## src/rtl/acltxbuf_ctrl.sv

```systemverilog
// ACL transmit ping-pong payload buffer controller.
// Tracks two MCU-filled payload buffers and serves them to the packet encoder based on the ARQ decision.
module acltxbuf_ctrl (
  input  logic       clk_6M,
  input  logic       rst,
  input  logic       connsnew_p,
  input  logic       mcu_load_p,
  input  logic [9:0] mcu_load_len,
  input  logic       mcu_flush_p,
  input  logic       pk_encode,
  input  logic       header_st_p,
  input  logic       sendnewpy,
  input  logic       sendoldpy,
  input  logic       send0py,
  output logic       wrbuf_sel,
  output logic       wrbuf_avail,
  output logic       txbuf_sel,
  output logic [9:0] tx_pylen,
  output logic       tx_nullpkt,
  output logic       tx_decision_p,
  output logic       txbuf_released_p,
  output logic       flush_done_p,
  output logic       load_overrun
);

  typedef enum logic [1:0] {EMPTY = 2'd0, LOADED = 2'd1, INFLIGHT = 2'd2} bst_e;

  bst_e       st   [2];
  bst_e       st_n [2];
  bst_e       vst  [2];
  logic [9:0] len   [2];
  logic [9:0] len_n [2];
  logic       older, older_n;

  logic       wsel_n, wavail_n, sel_n, null_n, dec_n, rel_n, fd_n, ovr_n;
  logic [9:0] pylen_n;
  logic       decide, inf_any, inf_idx, ld_any, oldest;

  assign decide = pk_encode & header_st_p & (sendnewpy | sendoldpy | send0py);

  always_comb begin
    st_n    = st;
    len_n   = len;
    older_n = older;
    sel_n   = txbuf_sel;
    pylen_n = tx_pylen;
    null_n  = tx_nullpkt;
    dec_n   = 1'b0;
    rel_n   = 1'b0;
    fd_n    = 1'b0;
    ovr_n   = load_overrun;

    // A decision coinciding with a flush evaluates against an all-empty view.
    for (int i = 0; i < 2; i++) vst[i] = mcu_flush_p ? EMPTY : st[i];
    inf_any = (vst[0] == INFLIGHT) | (vst[1] == INFLIGHT);
    inf_idx = (vst[1] == INFLIGHT);
    ld_any  = (vst[0] == LOADED) | (vst[1] == LOADED);
    oldest  = ((vst[0] == LOADED) && (vst[1] == LOADED)) ? older : (vst[1] == LOADED);

    if (decide) begin
      dec_n = 1'b1;
      if (send0py) begin
        pylen_n = 10'd0;
        null_n  = 1'b0;
      end else if (sendoldpy && inf_any) begin
        sel_n   = inf_idx;
        pylen_n = len[inf_idx];
        null_n  = 1'b0;
      end else begin
        if (sendnewpy && inf_any) begin
          st_n[inf_idx] = EMPTY;
          rel_n         = 1'b1;
        end
        if (ld_any) begin
          st_n[oldest] = INFLIGHT;
          sel_n        = oldest;
          pylen_n      = len[oldest];
          null_n       = 1'b0;
        end else begin
          pylen_n = 10'd0;
          null_n  = 1'b1;
        end
      end
    end

    // Load target was EMPTY before this cycle, so it never collides with the decision update.
    if (mcu_load_p && !mcu_flush_p) begin
      if (wrbuf_avail) begin
        st_n[wrbuf_sel]  = LOADED;
        len_n[wrbuf_sel] = mcu_load_len;
        if (st[~wrbuf_sel] == LOADED) older_n = ~wrbuf_sel;
      end else begin
        ovr_n = 1'b1;
      end
    end

    if (mcu_flush_p) begin
      st_n[0] = EMPTY;
      st_n[1] = EMPTY;
      older_n = 1'b0;
      fd_n    = 1'b1;
    end

    if (connsnew_p) begin
      st_n[0]  = EMPTY;
      st_n[1]  = EMPTY;
      len_n[0] = 10'd0;
      len_n[1] = 10'd0;
      older_n  = 1'b0;
      sel_n    = 1'b0;
      pylen_n  = 10'd0;
      null_n   = 1'b1;
      dec_n    = 1'b0;
      rel_n    = 1'b0;
      fd_n     = 1'b0;
      ovr_n    = 1'b0;
    end

    wavail_n = (st_n[0] == EMPTY) | (st_n[1] == EMPTY);
    wsel_n   = (st_n[0] != EMPTY) & (st_n[1] == EMPTY);
  end

  always_ff @(posedge clk_6M or posedge rst) begin
    if (rst) begin
      st[0]            <= EMPTY;
      st[1]            <= EMPTY;
      len[0]           <= 10'd0;
      len[1]           <= 10'd0;
      older            <= 1'b0;
      wrbuf_sel        <= 1'b0;
      wrbuf_avail      <= 1'b1;
      txbuf_sel        <= 1'b0;
      tx_pylen         <= 10'd0;
      tx_nullpkt       <= 1'b1;
      tx_decision_p    <= 1'b0;
      txbuf_released_p <= 1'b0;
      flush_done_p     <= 1'b0;
      load_overrun     <= 1'b0;
    end else begin
      st               <= st_n;
      len              <= len_n;
      older            <= older_n;
      wrbuf_sel        <= wsel_n;
      wrbuf_avail      <= wavail_n;
      txbuf_sel        <= sel_n;
      tx_pylen         <= pylen_n;
      tx_nullpkt       <= null_n;
      tx_decision_p    <= dec_n;
      txbuf_released_p <= rel_n;
      flush_done_p     <= fd_n;
      load_overrun     <= ovr_n;
    end
  end

endmodule

```

## config.mk

```make
export PLATFORM = asap7
export DESIGN_NAME = acltxbuf_ctrl
export DESIGN_NICKNAME = d
export VERILOG_FILES = /design/src/rtl/acltxbuf_ctrl.sv
export SDC_FILE = /design/constraint.sdc
export NUM_CORES = 1
export LEC_CHECK = 0
export ABC_AREA = 1
export BUFFER_PORTS_ARGS = -buffer_cell BUFx2_ASAP7_75t_R
export CORE_ASPECT_RATIO = 1.5
export CORE_MARGIN = 2
export CORE_UTILIZATION = 43
export CORNER = TC
export DETAILED_ROUTE_END_ITERATION = 16
export GPL_ROUTABILITY_DRIVEN = 0
export PLACE_DENSITY_LB_ADDON = 0.15
export SLEW_MARGIN = 20
export SYNTH_ARGS = -nofsm -noshare
export SYNTH_HDL_FRONTEND = slang
export SYNTH_SLANG_ARGS = --single-unit
```

## constraint.sdc

```tcl
# times in ps, capacitances in fF
create_clock -name clk_6M -period 281 [get_ports clk_6M]
set_input_delay 56.2 -clock clk_6M [delete_from_list [all_inputs] [get_ports clk_6M]]
set_output_delay 56.2 -clock clk_6M [all_outputs]
set_load 0.5 [all_outputs]
```

## asap7_excerpts/config.mk

```make
# Excerpt of asap7/config.mk
# The design's config.mk overrides what is set with ?=.
export DONT_USE_CELLS          = *x1p*_ASAP7* *xp*_ASAP7*
export DONT_USE_CELLS          += SDF* ICG*
export MIN_ROUTING_LAYER       ?= M2
export MIN_CLK_ROUTING_LAYER   ?= M4
export MAX_ROUTING_LAYER       ?= M7
```

## asap7_excerpts/tech.lef

```lef
# Excerpt of asap7/lef/asap7_tech_1x_201209.lef
LAYER M1
  TYPE ROUTING ;
  DIRECTION VERTICAL ;
  PITCH 0.036 ;
  WIDTH 0.018 ;
END M1
LAYER M2
  TYPE ROUTING ;
  DIRECTION HORIZONTAL ;
  WIDTH 0.018 ;
  PITCH 0.045 0.036 ;
END M2
LAYER M3
  TYPE ROUTING ;
  DIRECTION VERTICAL ;
  PITCH 0.036 ;
  WIDTH 0.018 ;
END M3
LAYER M4
  TYPE ROUTING ;
  DIRECTION HORIZONTAL ;
  PITCH 0.048 ;
  WIDTH 0.024 ;
END M4
LAYER M5
  TYPE ROUTING ;
  DIRECTION VERTICAL ;
  PITCH 0.048 ;
  WIDTH 0.024 ;
END M5
LAYER M6
  TYPE ROUTING ;
  DIRECTION HORIZONTAL ;
  PITCH 0.064 ;
  WIDTH 0.032 ;
END M6
LAYER M7
  TYPE ROUTING ;
  DIRECTION VERTICAL ;
  PITCH 0.064 ;
  WIDTH 0.032 ;
  TYPE ROUTING ;
  DIRECTION VERTICAL ;
END M7
# Excerpt of asap7/lef/asap7sc7p5t_28_R_1x_220121a.lef
SITE asap7sc7p5t
  CLASS CORE ;
  SIZE 0.054 BY 0.270 ;
END asap7sc7p5t
```

## asap7_excerpts/setRC.tcl

```tcl
# Excerpt of asap7/setRC.tcl
# Resistance in kohm and capacitance in fF, per um of wire. Final timing uses extracted values instead.
set_layer_rc -layer M2 -resistance 4.62311E-02 -capacitance 1.84542E-01
set_layer_rc -layer M3 -resistance 3.63251E-02 -capacitance 1.53955E-01
set_layer_rc -layer M4 -resistance 2.03083E-02 -capacitance 1.89434E-01
set_layer_rc -layer M5 -resistance 1.93005E-02 -capacitance 1.71593E-01
set_layer_rc -layer M6 -resistance 1.18619E-02 -capacitance 1.76146E-01
set_layer_rc -layer M7 -resistance 1.25311E-02 -capacitance 1.47030E-01
set_wire_rc -signal -resistance 3.23151E-02 -capacitance 1.73323E-01
set_wire_rc -clock -resistance 5.13971E-02 -capacitance 1.44549E-01
```

## asap7_excerpts/cells.lib

```liberty
/* Parts of the Liberty data used for synthesis and timing (excerpt, values as in the source).
   Cells: for some kinds of gate, the type with the most total area after synthesis of run 1. It
   also covers part of the worst setup path after layout of run 1. Some of that path's arcs have
   their delay table, in full. The other tables are samples, cut to their first index points. All
   files have the units and conditions of the first. Other cells, attributes and tables are omitted.
   */
/* asap7/lib/NLDM/asap7sc7p5t_AO_RVT_TT_nldm_211120.lib.gz */
library (asap7sc7p5t_AO_RVT_TT_nldm_211120) {
  delay_model : table_lookup;
  capacitive_load_unit (1,ff);
  leakage_power_unit : "1pW";
  time_unit : "1ps";
  voltage_unit : "1V";
  input_threshold_pct_fall : 50;
  input_threshold_pct_rise : 50;
  nom_temperature : 25;
  nom_voltage : 0.7;
  output_threshold_pct_fall : 50;
  output_threshold_pct_rise : 50;
  slew_lower_threshold_pct_fall : 10;
  slew_lower_threshold_pct_rise : 10;
  slew_upper_threshold_pct_fall : 90;
  slew_upper_threshold_pct_rise : 90;
  operating_conditions (PVT_0P7V_25C) {
    process : 1;
    temperature : 25;
    voltage : 0.7;
  }
  lu_table_template (delay_template_7x7_x1) {
    variable_1 : input_net_transition;
    variable_2 : total_output_net_capacitance;
  }
  cell (AO22x1_ASAP7_75t_R) {
    area : 0.13122;
    leakage_power () {
      value : 109.675;
    }
    pin (Y) {
      direction : output;
      function : "(A1 * A2) + (B1 * B2)";
    }
    pin (A1) {
      direction : input;
      capacitance : 0.373286;
    }
    pin (A2) {
      direction : input;
      capacitance : 0.408576;
    }
    pin (B1) {
      direction : input;
      capacitance : 0.396932;
    }
    pin (B2) {
      direction : input;
      capacitance : 0.423442;
    }
  }
  cell (AOI21x1_ASAP7_75t_R) {
    area : 0.11664;
    pin (Y) {
      direction : output;
      function : "(!A1 * !B) + (!A2 * !B)";
      timing () {
        related_pin : "A2";
        timing_sense : negative_unate;
        timing_type : combinational;
        cell_rise (delay_template_7x7_x1) {
          index_1 ("5, 10, 20, 40, 80, 160, 320");
          index_2 ("0.36, 0.72, 1.44, 2.88, 5.76, 11.52, 23.04");
          values ( \
            "8.81627, 10.2534, 13.0825, 18.6841, 29.846, 52.1161, 96.6249", \
            "10.205, 11.6247, 14.4887, 20.0967, 31.2791, 53.5571, 98.0454", \
            "12.4691, 14.1163, 17.1697, 22.8172, 33.9947, 56.2696, 100.784", \
            "15.6743, 17.6764, 21.3561, 27.8388, 39.3208, 61.6117, 106.311", \
            "20.0445, 22.7222, 27.3163, 35.4464, 48.9634, 72.4076, 117.14", \
            "26.1347, 29.6034, 35.6474, 46.218, 63.007, 91.2883, 138.723", \
            "35.3782, 39.8761, 47.9934, 61.3944, 83.2175, 118.549, 175.997" \
          );
        }
      }
    }
    pin (A1) {
      direction : input;
      capacitance : 1.11252;
    }
    pin (A2) {
      direction : input;
      capacitance : 0.963289;
    }
    pin (B) {
      direction : input;
      capacitance : 1.13437;
    }
  }
}
/* asap7/lib/NLDM/asap7sc7p5t_OA_RVT_TT_nldm_211120.lib.gz */
library (asap7sc7p5t_OA_RVT_TT_nldm_211120) {
  cell (OAI21x1_ASAP7_75t_R) {
    area : 0.11664;
    leakage_power () {
      value : 140.085;
    }
    pin (Y) {
      direction : output;
      function : "(!A1 * !A2) + (!B)";
    }
    pin (A1) {
      direction : input;
      capacitance : 1.1124;
    }
    pin (A2) {
      direction : input;
      capacitance : 0.952497;
    }
    pin (B) {
      direction : input;
      capacitance : 1.25069;
    }
  }
}
/* asap7/lib/NLDM/asap7sc7p5t_SEQ_RVT_TT_nldm_220123.lib */
library (asap7sc7p5t_SEQ_RVT_TT_nldm_220123) {
  power_lut_template (passive_power_template_7x1) {
    variable_1 : input_transition_time;
  }
  cell (DFFASRHQNx1_ASAP7_75t_R) {
    area : 0.37908;
    leakage_power () {
      value : 288.555;
    }
    pin (QN) {
      direction : output;
      function : "IQN";
    }
    pin (CLK) {
      direction : input;
      capacitance : 0.462899;
      internal_power () {
        when : "(!D * !RESETN * !SETN * !QN)";
        rise_power (passive_power_template_7x1) {
          index_1 ("5, 10, 20");
          values ( \
            "0.267014, 0.264108, 0.259228" \
          );
        }
      }
    }
    pin (D) {
      direction : input;
      capacitance : 0.561679;
    }
    pin (RESETN) {
      direction : input;
      capacitance : 0.73979;
    }
    pin (SETN) {
      direction : input;
      capacitance : 1.07945;
    }
    ff (IQN,IQNN) {
      clear : "!SETN";
      clocked_on : "CLK";
      next_state : "!D";
      preset : "!RESETN";
    }
  }
}
/* asap7/lib/NLDM/asap7sc7p5t_SIMPLE_RVT_TT_nldm_211120.lib.gz */
library (asap7sc7p5t_SIMPLE_RVT_TT_nldm_211120) {
  lu_table_template (delay_template_7x7_x1) {
    variable_1 : input_net_transition;
    variable_2 : total_output_net_capacitance;
  }
  cell (NAND2x1_ASAP7_75t_R) {
    area : 0.08748;
    leakage_power () {
      value : 91.2355;
    }
    pin (Y) {
      direction : output;
      function : "(!A) + (!B)";
    }
    pin (A) {
      direction : input;
      capacitance : 0.990183;
    }
    pin (B) {
      direction : input;
      capacitance : 0.990331;
    }
  }
  cell (NOR2x2_ASAP7_75t_R) {
    area : 0.1458;
    pin (Y) {
      direction : output;
      function : "(!A * !B)";
      timing () {
        related_pin : "B";
        timing_sense : negative_unate;
        timing_type : combinational;
        cell_fall (delay_template_7x7_x1) {
          index_1 ("5, 10, 20, 40, 80, 160, 320");
          index_2 ("1.44, 2.88, 5.76, 11.52, 23.04, 46.08, 92.16");
          values ( \
            "7.57852, 10.0167, 14.8267, 24.2517, 43.0262, 80.4816, 155.398", \
            "9.17407, 11.6296, 16.5004, 25.9813, 44.7766, 82.1907, 157.094", \
            "11.8038, 14.945, 20.0166, 29.4381, 48.2054, 85.619, 160.568", \
            "15.4181, 19.7415, 26.3428, 36.6075, 55.2911, 92.6431, 167.442", \
            "20.3562, 26.1443, 35.2838, 48.8873, 69.9344, 107.437, 181.927", \
            "27.1927, 35.0518, 47.4939, 66.1956, 94.2054, 136.107, 210.979", \
            "36.7279, 47.3142, 63.9741, 89.743, 127.333, 184.934, 269.099" \
          );
        }
      }
    }
    pin (A) {
      direction : input;
      capacitance : 1.93079;
    }
    pin (B) {
      direction : input;
      capacitance : 2.05083;
    }
  }
}
```

# [The excerpt's cells in the synthesized netlist of run 1]
[synth_cell_usage] cell_type="DFFASRHQNx1" n=43 area_um2=16.300
[synth_cell_usage] cell_type="AO22x1" n=20 area_um2=2.624
[synth_cell_usage] cell_type="NAND2x1" n=29 area_um2=2.537
[synth_cell_usage] cell_type="OAI21x1" n=20 area_um2=2.333
[synth_cell_usage] cell_type="AOI21x1" n=19 area_um2=2.216
[synth_cell_usage] cell_type="NOR2x2" n=8 area_um2=1.166
[synth_cell_usage] cell_type="other types (24)" n=120 area_um2=10.527
[synth_cell_usage] cell_type="total" n=259 area_um2=37.704

# [Worst setup path after layout of run 1, arc by arc]
# Extracted parasitics: loads include the wires, and delays are computed at the effective capacitance, not at the whole load.
[layout_launch] path_kind="reg-to-reg" launch_clk_at_ps=57.6
[layout_arcs] cell_type="DFFASRHQNx1" pins="CLK to QN" edge_in_out="rise to fall" input_wire_delay_ps=0.0 input_transition_ps=26.3 output_load_fF=3.78 arc_delay_ps=78.1 t_out_ps=135.7
[layout_arcs] cell_type="INVx3" pins="A to Y" edge_in_out="fall to rise" input_wire_delay_ps=0.3 input_transition_ps=45.3 output_load_fF=3.58 arc_delay_ps=19.3 t_out_ps=155.4
[layout_arcs] cell_type="AND3x1" pins="A to Y" edge_in_out="rise to rise" input_wire_delay_ps=0.1 input_transition_ps=22.5 output_load_fF=2.07 arc_delay_ps=33.2 t_out_ps=188.7
[layout_arcs] cell_type="NOR2x2" pins="B to Y" edge_in_out="rise to fall" input_wire_delay_ps=0.1 input_transition_ps=24.9 output_load_fF=4.56 arc_delay_ps=19.1 t_out_ps=207.9
[layout_arcs] cell_type="NOR2x2" pins="B to Y" edge_in_out="fall to rise" input_wire_delay_ps=0.3 input_transition_ps=22.5 output_load_fF=4.34 arc_delay_ps=19.5 t_out_ps=227.8
[layout_arcs] cell_type="NAND2x2" pins="B to Y" edge_in_out="rise to fall" input_wire_delay_ps=0.3 input_transition_ps=27.2 output_load_fF=11.97 arc_delay_ps=28.4 t_out_ps=256.4
[layout_arcs] cell_type="AOI21x1" pins="A2 to Y" edge_in_out="fall to rise" input_wire_delay_ps=1.1 input_transition_ps=45.0 output_load_fF=1.35 arc_delay_ps=21.6 t_out_ps=279.1
[layout_arcs] cell_type="OAI21x1" pins="A1 to Y" edge_in_out="rise to fall" input_wire_delay_ps=0.1 input_transition_ps=24.3 output_load_fF=2.23 arc_delay_ps=16.1 t_out_ps=295.4
[layout_arcs] cell_type="NAND2x2" pins="B to Y" edge_in_out="fall to rise" input_wire_delay_ps=0.2 input_transition_ps=32.8 output_load_fF=0.64 arc_delay_ps=14.0 t_out_ps=309.6
[layout_capture] arrival_time_ps=309.6 required_ps=321.5 slack_ps=11.9

==> results of run 1 <==
routing by layer:
layer	vias up	track usage	share of wire
M7	-	0	0
M6	0	0	0
M5	0	0.0186	0.040
M4	31	0.0180	0.059
M3	81	0.126	0.57
M2	1347	0.0955	0.33
M1	971	-	-
where the power goes:
part | leakage [uW] | switching, uW | internal (uW)
logic | 0.0266 | 27.7 | 12.8
registers | 0.00628 | 2.27 | 109
clock network | 0.00107 | 61.9 | 52.4
total | 0.0339 | 91.9 | 174
final cells by class:
| type | instances | area share |
|---|---|---|
| Timing Repair Buffer | 57 | 0.0985 |
| Tie cell | 43 | 0.0406 |
| Multi-Input combinational cell | 152 | 0.383 |
| Clock inverter | 1 | 0.00189 |
| Sequential cell | 43 | 0.352 |
| Tap cell | 82 | 0.0516 |
| Inverter | 56 | 0.0560 |
| Clock buffer | 7 | 0.0170 |
cells in the final DEF, fill, tap and decap left out, drive strengths merged:
master,n
AND4,1
OAI21,20
NAND3,1
AOI22,1
AO221,1
AOI221,1
AND3,6
INV,57
AO22,20
OA21,1
AOI21,19
NOR3,2
OA211,1
NAND2,41
NOR2,21
AO21,1
OR3,1
DFFASRHQN,43
AOI211,1
AND2,13
BUF,64
TIEHI,43
cell families after synthesis:
| logic type | Yosys count |
|---|---|
| simple gates | 86 |
| compound gates | 66 |
| buf+inv | 63 |
| flops | 43 |
| other cells | 1 |
repair_timing:
item | 4_1_cts | 5_1_grt
hold endpoints to repair | 0 | 0
resized for setup | 0 | 0
setup endpoints to repair | 0 | 11
setup buffers | 0 | 3
critical path, cell delays in order, from the launching register on:
cell and delay [ps]:
DFFASRHQNx1 78, INVx3 19, AND3x1 33, NOR2x2 19, NOR2x2 19, NAND2x2 28
AOI21x1 22, OAI21x1 16, NAND2x2 14
worst max-delay path by stage:
stage                 from          end  slack [ps]  cells past startpoint
2_1_floorplan        st[0]  tx_pylen[0]          -4                      9
3_3_place_gp   mcu_flush_p  wrbuf_avail           5                     10
3_5_place_dp   mcu_flush_p  wrbuf_avail           4                     10
4_1_cts              st[0]  tx_pylen[9]           5                      9
5_1_grt              st[1]  wrbuf_avail         0.6                     10
6_report             st[2]  tx_pylen[7]          12                      8
through the flow:
step | setup TNS, ps | hold WS [ps] | instances | cell area, um2 | utilization
floorplan | -36.9 | 65.0 | 301 | 39.5 | -
global placement | 0 | 68.1 | 430 | 45.2 | 0.540
detailed placement | 0 | 70.1 | 430 | 45.2 | 0.540
CTS | 0 | 12.5 | 438 | 46.1 | 0.551
global route | 0 | 10.1 | 441 | 46.3 | 0.554
finish | 0 | 10.5 | 441 | 46.3 | 0.554
==> summary.md, run 1 <==
| Metric | Value |
|---|---|
| ANT cells | `0` |
| Hold_buf cts | `0` |
| Simple-Gate Fraction of Synth Area | `0.254` |
| Mapped Area | `37.7 um2` |
| Overflow after GRT | `0` |
| Total of warnings raised by yosys | `1` |
| Vias | `2,430` |
| Register area | `16.3 um2` |
| P per Cell Area | `5740 nW/um2` |
| R2r endpoint | `tx_pylen[7]` |
| NumNets Final | `378` |
| Largest net degree at the start of global routing | `21` |
| Die extent in x | `11.6 um` |
| Final setup margin | `11.9 ps` |
| Largest family of logic cells by synthesized area | `simple AND/OR/NAND/NOR gates` |
| Max Freq | `3720 MHz` |
| Top cell type by total area after synthesis | `DFFASRHQNx1` |
| Root Buffer | `BUFx4` |
| Detailed Routing Iterations Pass 1 | `3` |
| Dpl ws | `3.65 ps` |
| Largest Register | `len` |
| Final Setup Violations | `0` |
| Critical Path AT | `310 ps` |
| Adder-cell share of the synthesized area | `0` |
| Drt drc | `0` |
| Worst Setup End Kind | `flip-flop` |
| Max Cap Violations | `0` |
| Post-Syn Area per Cell | `0.146 um2` |
| Post-DR vias/cell | `5.51` |
| Crit path time final | `269 ps` |
| Final Max Tran Viols | `0` |
| First-pass GRT wire length | `1.23 mm` |
| Most frequent cells after synthesis | `INVx1, DFFASRHQNx1, NAND2x1` |
| DR WL M4 | `44 um` |
| Leakage power | `0.0339 uW` |
| Cells after Synth | `259` |
| CTS tree | `done` |
| Reg-to-reg critical path startpoint | `st[2]` |
| Worst r2r path cells | `8` |
| Drt wl/cell | `1.69 um` |
| Top-area cell type share of the netlist area | `0.432` |
| DR iter-0 viols | `59` |
| Compound-gate portion of the synthesized area | `0.216` |
| Crit start category | `flip-flop` |
| Share of post-route cells with drive strength above 1 | `0.301` |
| Hold Fails Final Rpt | `0` |
| Worst-Margin Slew | `91.1 ps` |
| Die Y | `15.5 um` |
| Die area | `180 um2` |
| Tcrit/Tclk final | `0.958` |
| Vias in the first global route | `2,497` |
| Crit path max fanout | `10` |
| FF+latch count, synth | `43` |
| Total CTS buffers | `5` |
| Placement Rows | `41` |
| Clock slew at reported path FFs | `27 ps` |
| Count leader, synth | `INVx1` |
| HP Class | `in2async` |
| Port-buffer cells | `37` |
| Top FF cell, synth | `DFFASRHQNx1` |
| Tot Pwr | `266 uW` |
| Clock skew | `3.60 ps` |
| ANT nets after route | `0` |
| Unrepaired setup endpoints after global routing | `false` |
| Starting density of the core | `0.451` |
| Max H-tree Level | `2` |
| Yosys cell types | `30` |
| WP data required | `322 ps` |
| GR Util All Layers | `0.0536` |
| Biggest regs | `len x20, tx_pylen x10, st x4` |
| Synth area leaders | `DFFASRHQNx1, AO22x1, NAND2x1, OAI21x1, AOI21x1` |
| Worst-Skew Late Latency | `58 ps` |
| XOR/XNOR Fraction of Synth Area | `0` |
| DR WL M3 | `427 um` |
| Classification of the worst setup path | `reg2reg` |
| Routed WL | `746 um` |
| M2 wire length | `243 um` |
| Layout area overhead | `22.9%` |
| Headroom to the max-slew limit | `0.715` |
| Filler cell count | `466` |
| Clock Tree Buf Depth | `2` |
| TritonCTS sink count | `43` |
| Area of the multi-input gates | `17.7 um2` |
| Max FFs per register | `20` |
| Ports | `38` |
| Status | `complete, no violations` |
| Dpl hpwl | `610 um` |
| Asr flop ratio synth | `1.00` |
| Sequential share of the synthesized area | `0.432` |
| Max rail drop VDD | `2.13 mV` |
| FF-to-FF setup slack | `12 ps` |
| Total core area | `83.7 um2` |
Power figures use the tool's default switching activity.
==> inputs of run 2 (changes only) <==
- PLACE_DENSITY: not set -> 0.66
- PLACE_DENSITY_LB_ADDON: 0.15 -> not set
==> run 2 against run 1 <==
Clock skew fell by 0.71 ps. First-iteration DRC count shrank 29%. Hold slack got worse by 4.6 ps. Fmax fell by 0.53%. Cell area decreased by 0.66%. Final cell count decreased by 0.45%. Critical path depth stayed put. Setup slack worse by 1.4 ps. Register-to-register slack hardly changed. Critical path type unchanged. Largest power group is now sequential cells.
==> summary.md, run 2 (synthesis gave the netlist of run 1 again) <==
| Metric | Value |
|---|---|
| Status | `complete, no violations` |
| Hold Fails Final Rpt | `0` |
| Drt drc | `0` |
| Vias in the first global route | `2,435` |
| Headroom to the max-slew limit | `0.759` |
| Detailed Routing Iterations Pass 1 | `3` |
| Total core area | `83.7 um2` |
| Layout area overhead | `22.1%` |
| Worst Setup End Kind | `flip-flop` |
| Ports | `38` |
| Die Y | `15.5 um` |
| Routed WL | `733 um` |
| ANT nets after route | `0` |
| P per Cell Area | `5350 nW/um2` |
| Clock Tree Buf Depth | `2` |
| Post-DR vias/cell | `5.48` |
| Tot Pwr | `246 uW` |
| Root Buffer | `BUFx4` |
| Crit path time final | `271 ps` |
| Slowest stage delay, CP | `75 ps` |
| Max H-tree Level | `2` |
| FF-to-FF setup slack | `10 ps` |
| Placement Rows | `41` |
| First-pass GRT wire length | `1.20 mm` |
| Largest net degree at the start of global routing | `24` |
| Max Cap Violations | `0` |
| PostCTS Resize Cnt | `0` |
| Slowest cell on the critical path | `DFFASRHQNx1` |
| Total CTS buffers | `5` |
| Hold_buf cts | `0` |
| Leakage power | `0.0334 uW` |
| Die area | `180 um2` |
| GR Util All Layers | `0.0523` |
| Worst-Margin Slew | `77.2 ps` |
| Commonest non-fill, non-tap cells in the layout | `INVx1, DFFASRHQNx1, TIEHIx1, BUFx2, NAND2x1` |
| Clock skew | `2.89 ps` |
| Commonest non-fill, non-tap cell in the layout | `INVx1` |
| Unrepaired setup endpoints after global routing | `false` |
| Biggest regs | `len x20, tx_pylen x10, st x4` |
| WP data required | `321 ps` |
| Die extent in x | `11.6 um` |
| Final Max Tran Viols | `0` |
| Crit. Startpoint | `st[3]` |
| Classification of the worst setup path | `reg2reg` |
| NumNets Final | `377` |
| Share of post-route cells with drive strength above 1 | `0.297` |
| Vias | `2,406` |
| Drt wl/cell | `1.67 um` |
| Final setup margin | `10.5 ps` |
| Max Freq | `3700 MHz` |
| Finished Core Util | `0.550` |
| Crit start category | `flip-flop` |
| WHS | `5.94 ps` |
| CP top delay family | `simple AND/OR/NAND/NOR gates` |
| TritonCTS sink count | `43` |
| Starting density of the core | `0.451` |
| Final Setup Violations | `0` |
| Tcrit/Tclk final | `0.963` |
| Reg-to-reg critical path startpoint | `st[3]` |
| Dpl hpwl | `600 um` |
| Max rail drop VDD | `1.90 mV` |
| DR iter-0 viols | `42` |
| Dpl ws | `4.94 ps` |
| Critical path, cell by cell | `BUFx3, AND3x1, NOR2x2, NOR2x2, NAND2x2, AOI21x1, OAI21x1, NAND2x2` |
| Clock slew at reported path FFs | `24 ps` |
| Overflow after GRT | `0` |
| HP Class | `in2async` |
| Max FFs per register | `20` |
| Critical Path AT | `311 ps` |
| Worst-Skew Late Latency | `57 ps` |
| Crit path max fanout | `10` |
| Largest Register | `len` |
| Placed inst area | `45.2 um2` |
| CP Buf/Inv Count | `1` |
| Port-buffer cells | `37` |
| ANT cells | `0` |
| CTS tree | `done` |
| Post-route cell area | `46.0 um2` |
| Postcts setup bufs | `0` |
-- run 2: cell types whose count changed in the layout (fill, tap and decap cells not counted), sizes merged --
cell / change
BUF: -2
-- run 2: routing by layer --
| layer | wire [um] | GRT usage |
|---|---|---|
| M5 | 30 | 0.0170 |
| M4 | 50 | 0.0220 |
| M7 | 0 | 0 |
| M6 | 0 | 0 |
| M2 | 230 | 0.0933 |
| M3 | 422 | 0.120 |
-- run 2: final cells by class --
cell class,count,area (um2)
tie,43,1.88
clock inverter,1,0.0729
multi-input combinational,152,17.7
clock buffer,6,0.583
tap,82,2.39
sequential,43,16.3
timing repair buffer,56,4.48
inverter,56,2.60
fill,469,37.7
-- run 2: where the power goes --
part	internal (uW)	leakage (uW)	switching, uW
Combinational	12.9	0.0263	27.7
Clock	37.4	0.000742	57.4
Sequential	109	0.00628	2.31
Total	159	0.0334	87.4
-- run 2: worst paths after layout --
check,end,cells past startpoint
max,tx_pylen[6],8
min,flush_done_p,2
max reg2reg,tx_pylen[6],8
min reg2reg,len[8],2
max in group asynchronous,tx_pylen[2],3
min in group clk_6M,len[4],2
-- run 2: per-stage QoR --
| stage | instances | setup TNS, ps |
|---|---|---|
| after CTS | 437 | 0 |
| after detailed placement | 430 | 0 |
| after global placement | 430 | 0 |
| final | 439 | 0 |
| after floorplan | 301 | -36.9 |
| after global routing | 439 | 0 |
==> inputs of run 3 (changes only) <==
- CAP_MARGIN: not set -> 20
- CORE_ASPECT_RATIO: 1.5 -> not set
==> run 3 against run 2 <==
Clock skew rose by 3.3 ps. First-iteration DRC count fell by 29%. Largest cell class unchanged. Setup slack got worse by 0.69 ps. Hold slack improved by 6.1 ps. Fmax fell by 0.25%. Final cell count fell by 2.7%. Critical endpoint is now tx_pylen[4]. Via count rose by 5.0%.
==> summary.md, run 3 (synthesis gave the netlist of run 1 again) <==
| Metric | Value |
|---|---|
| Total CTS buffers | `5` |
| WP data required | `319 ps` |
| First-pass GRT wire length | `1.19 mm` |
| Detailed Routing Iterations Pass 1 | `4` |
| Ports | `38` |
| Root Buffer | `BUFx2` |
| DR WL M3 | `340 um` |
| Share of post-route cells with drive strength above 1 | `0.301` |
| Drt wl/cell | `1.66 um` |
| Clock Tree Buf Depth | `2` |
| Critical Path AT | `309 ps` |
| Setup TNS | `0 ps` |
| TritonCTS sink count | `43` |
| Worst-Margin Slew | `99.5 ps` |
| Starting density of the core | `0.442` |
| Filler cell count | `488` |
| Worst Setup End Kind | `flip-flop` |
| Layout area overhead | `21.8%` |
| Placed inst area | `44.8 um2` |
| GR peak layer | `M2` |
| NumNets Final | `379` |
| Inst Count DP | `416` |
| Fin cells | `427` |
| Die Y | `13.4 um` |
| Register area | `16.3 um2` |
| Crit path time final | `271 ps` |
| ANT cells | `0` |
| Leakage power | `0.0342 uW` |
| GR Util All Layers | `0.0510` |
| Vias in the first global route | `2,443` |
| Hold Fails Final Rpt | `0` |
| Hold_buf cts | `0` |
| CTS tree | `done` |
| Clock slew at reported path FFs | `41 ps` |
| Status | `complete, no violations` |
| Post-DR vias/cell | `5.92` |
| Dpl ws | `0.535 ps` |
| Worst r2r path cells | `8` |
| Overflow after GRT | `0` |
| DR WL M4 | `72 um` |
| M2 Use GR | `0.112` |
| Commonest non-fill, non-tap cell in the layout | `INVx1` |
| Classification of the worst setup path | `reg2reg` |
| M2 wire length | `268 um` |
| Unrepaired setup endpoints after global routing | `true` |
| Grt M3 use | `0.101` |
| Max FFs per register | `20` |
| Crit path max fanout | `10` |
| Headroom to the max-slew limit | `0.689` |
| Tcrit/Tclk final | `0.965` |
| Clock skew | `6.18 ps` |
| DR iter-0 viols | `30` |
| Dpl hpwl | `571 um` |
| Largest Register | `len` |
| Commonest non-fill, non-tap cells in the layout | `INVx1, DFFASRHQNx1, TIEHIx1, BUFx2, NAND2x1` |
| Crit start category | `flip-flop` |
| Port-buffer cells | `37` |
| Routed WL | `707 um` |
| Max Cap Violations | `0` |
| Die area | `179 um2` |
| Drt drc | `0` |
| Final setup margin | `9.80 ps` |
| Max rail drop VDD | `1.98 mV` |
| Worst-Skew Late Latency | `55 ps` |
| Total core area | `85.3 um2` |
| Vias | `2,527` |
| Biggest regs | `len x20, tx_pylen x10, st x4` |
| Max Freq | `3690 MHz` |
| Post-route cell area | `45.9 um2` |
| HP Class | `in2async` |
| Max H-tree Level | `2` |
| ANT nets after route | `0` |
| P per Cell Area | `5340 nW/um2` |
| Area of the multi-input gates | `17.7 um2` |
| Placement Rows | `34` |
| Largest net degree at the start of global routing | `23` |
| Grt M4 use | `0.0206` |
| Final Max Tran Viols | `0` |
| Final Setup Violations | `0` |
| Die extent in x | `13.4 um` |
run 3: path summary, 6_finish.rpt:
check                                 from            to  slack [ps]
setup reg to reg                     st[2]   tx_pylen[4]          10
setup / recovery                     st[2]   tx_pylen[4]          10
min in group clk_6M        mcu_load_len[8]       len[18]          15
hold / removal                         rst  load_overrun          12
hold reg to reg                     len[9]        len[9]          68
max in group asynchronous              rst   tx_pylen[9]         193
run 3: where the power goes:
part	switching [uW]	internal [uW]
logic	27.5	13.0
clock network	58.8	35.5
registers	2.34	108
total	88.7	157
run 3: layout make-up:
class / instances / share of cell area
clock buffer: 6 / 0.0124
timing repair buffer: 58 / 0.104
tie: 43 / 0.0410
inverter: 56 / 0.0565
sequential: 43 / 0.355
clock inverter: 1 / 0.00222
tap: 68 / 0.0432
multi-input combinational: 152 / 0.386
run 3: worst max-delay path, stage by stage, from the launching register on:
cell and delay, ps:
DFFASRHQNx1 81, INVx3 19, AND3x1 33, NOR2x2 19, NOR2x2 19, NAND2x2 28
AOI21x1 21, OAI21x1 16, NAND2x2 14
run 3: what timing repair did:
item                                   CTS  global route
gates resized for setup                  0             0
endpoints found under the hold margin    0             0
setup buffers                            0             4
setup endpoints to repair                0            12
run 3: routing by layer:
metal,up-vias,part of all wire
M1,972,-
M4,26,0.10
M6,0,0
M3,136,0.48
M7,-,0
M2,1393,0.38
M5,0,0.037
run 3: metrics by stage:
stage                     hold WS [ps]  total power, uW  utilization
after CTS                         13.1              247        0.534
final                             12.1              245        0.539
after global placement            68.4              155        0.526
after global routing              10.9              255        0.539
after floorplan                   65.0              144            -
after detailed placement          69.9              155        0.526
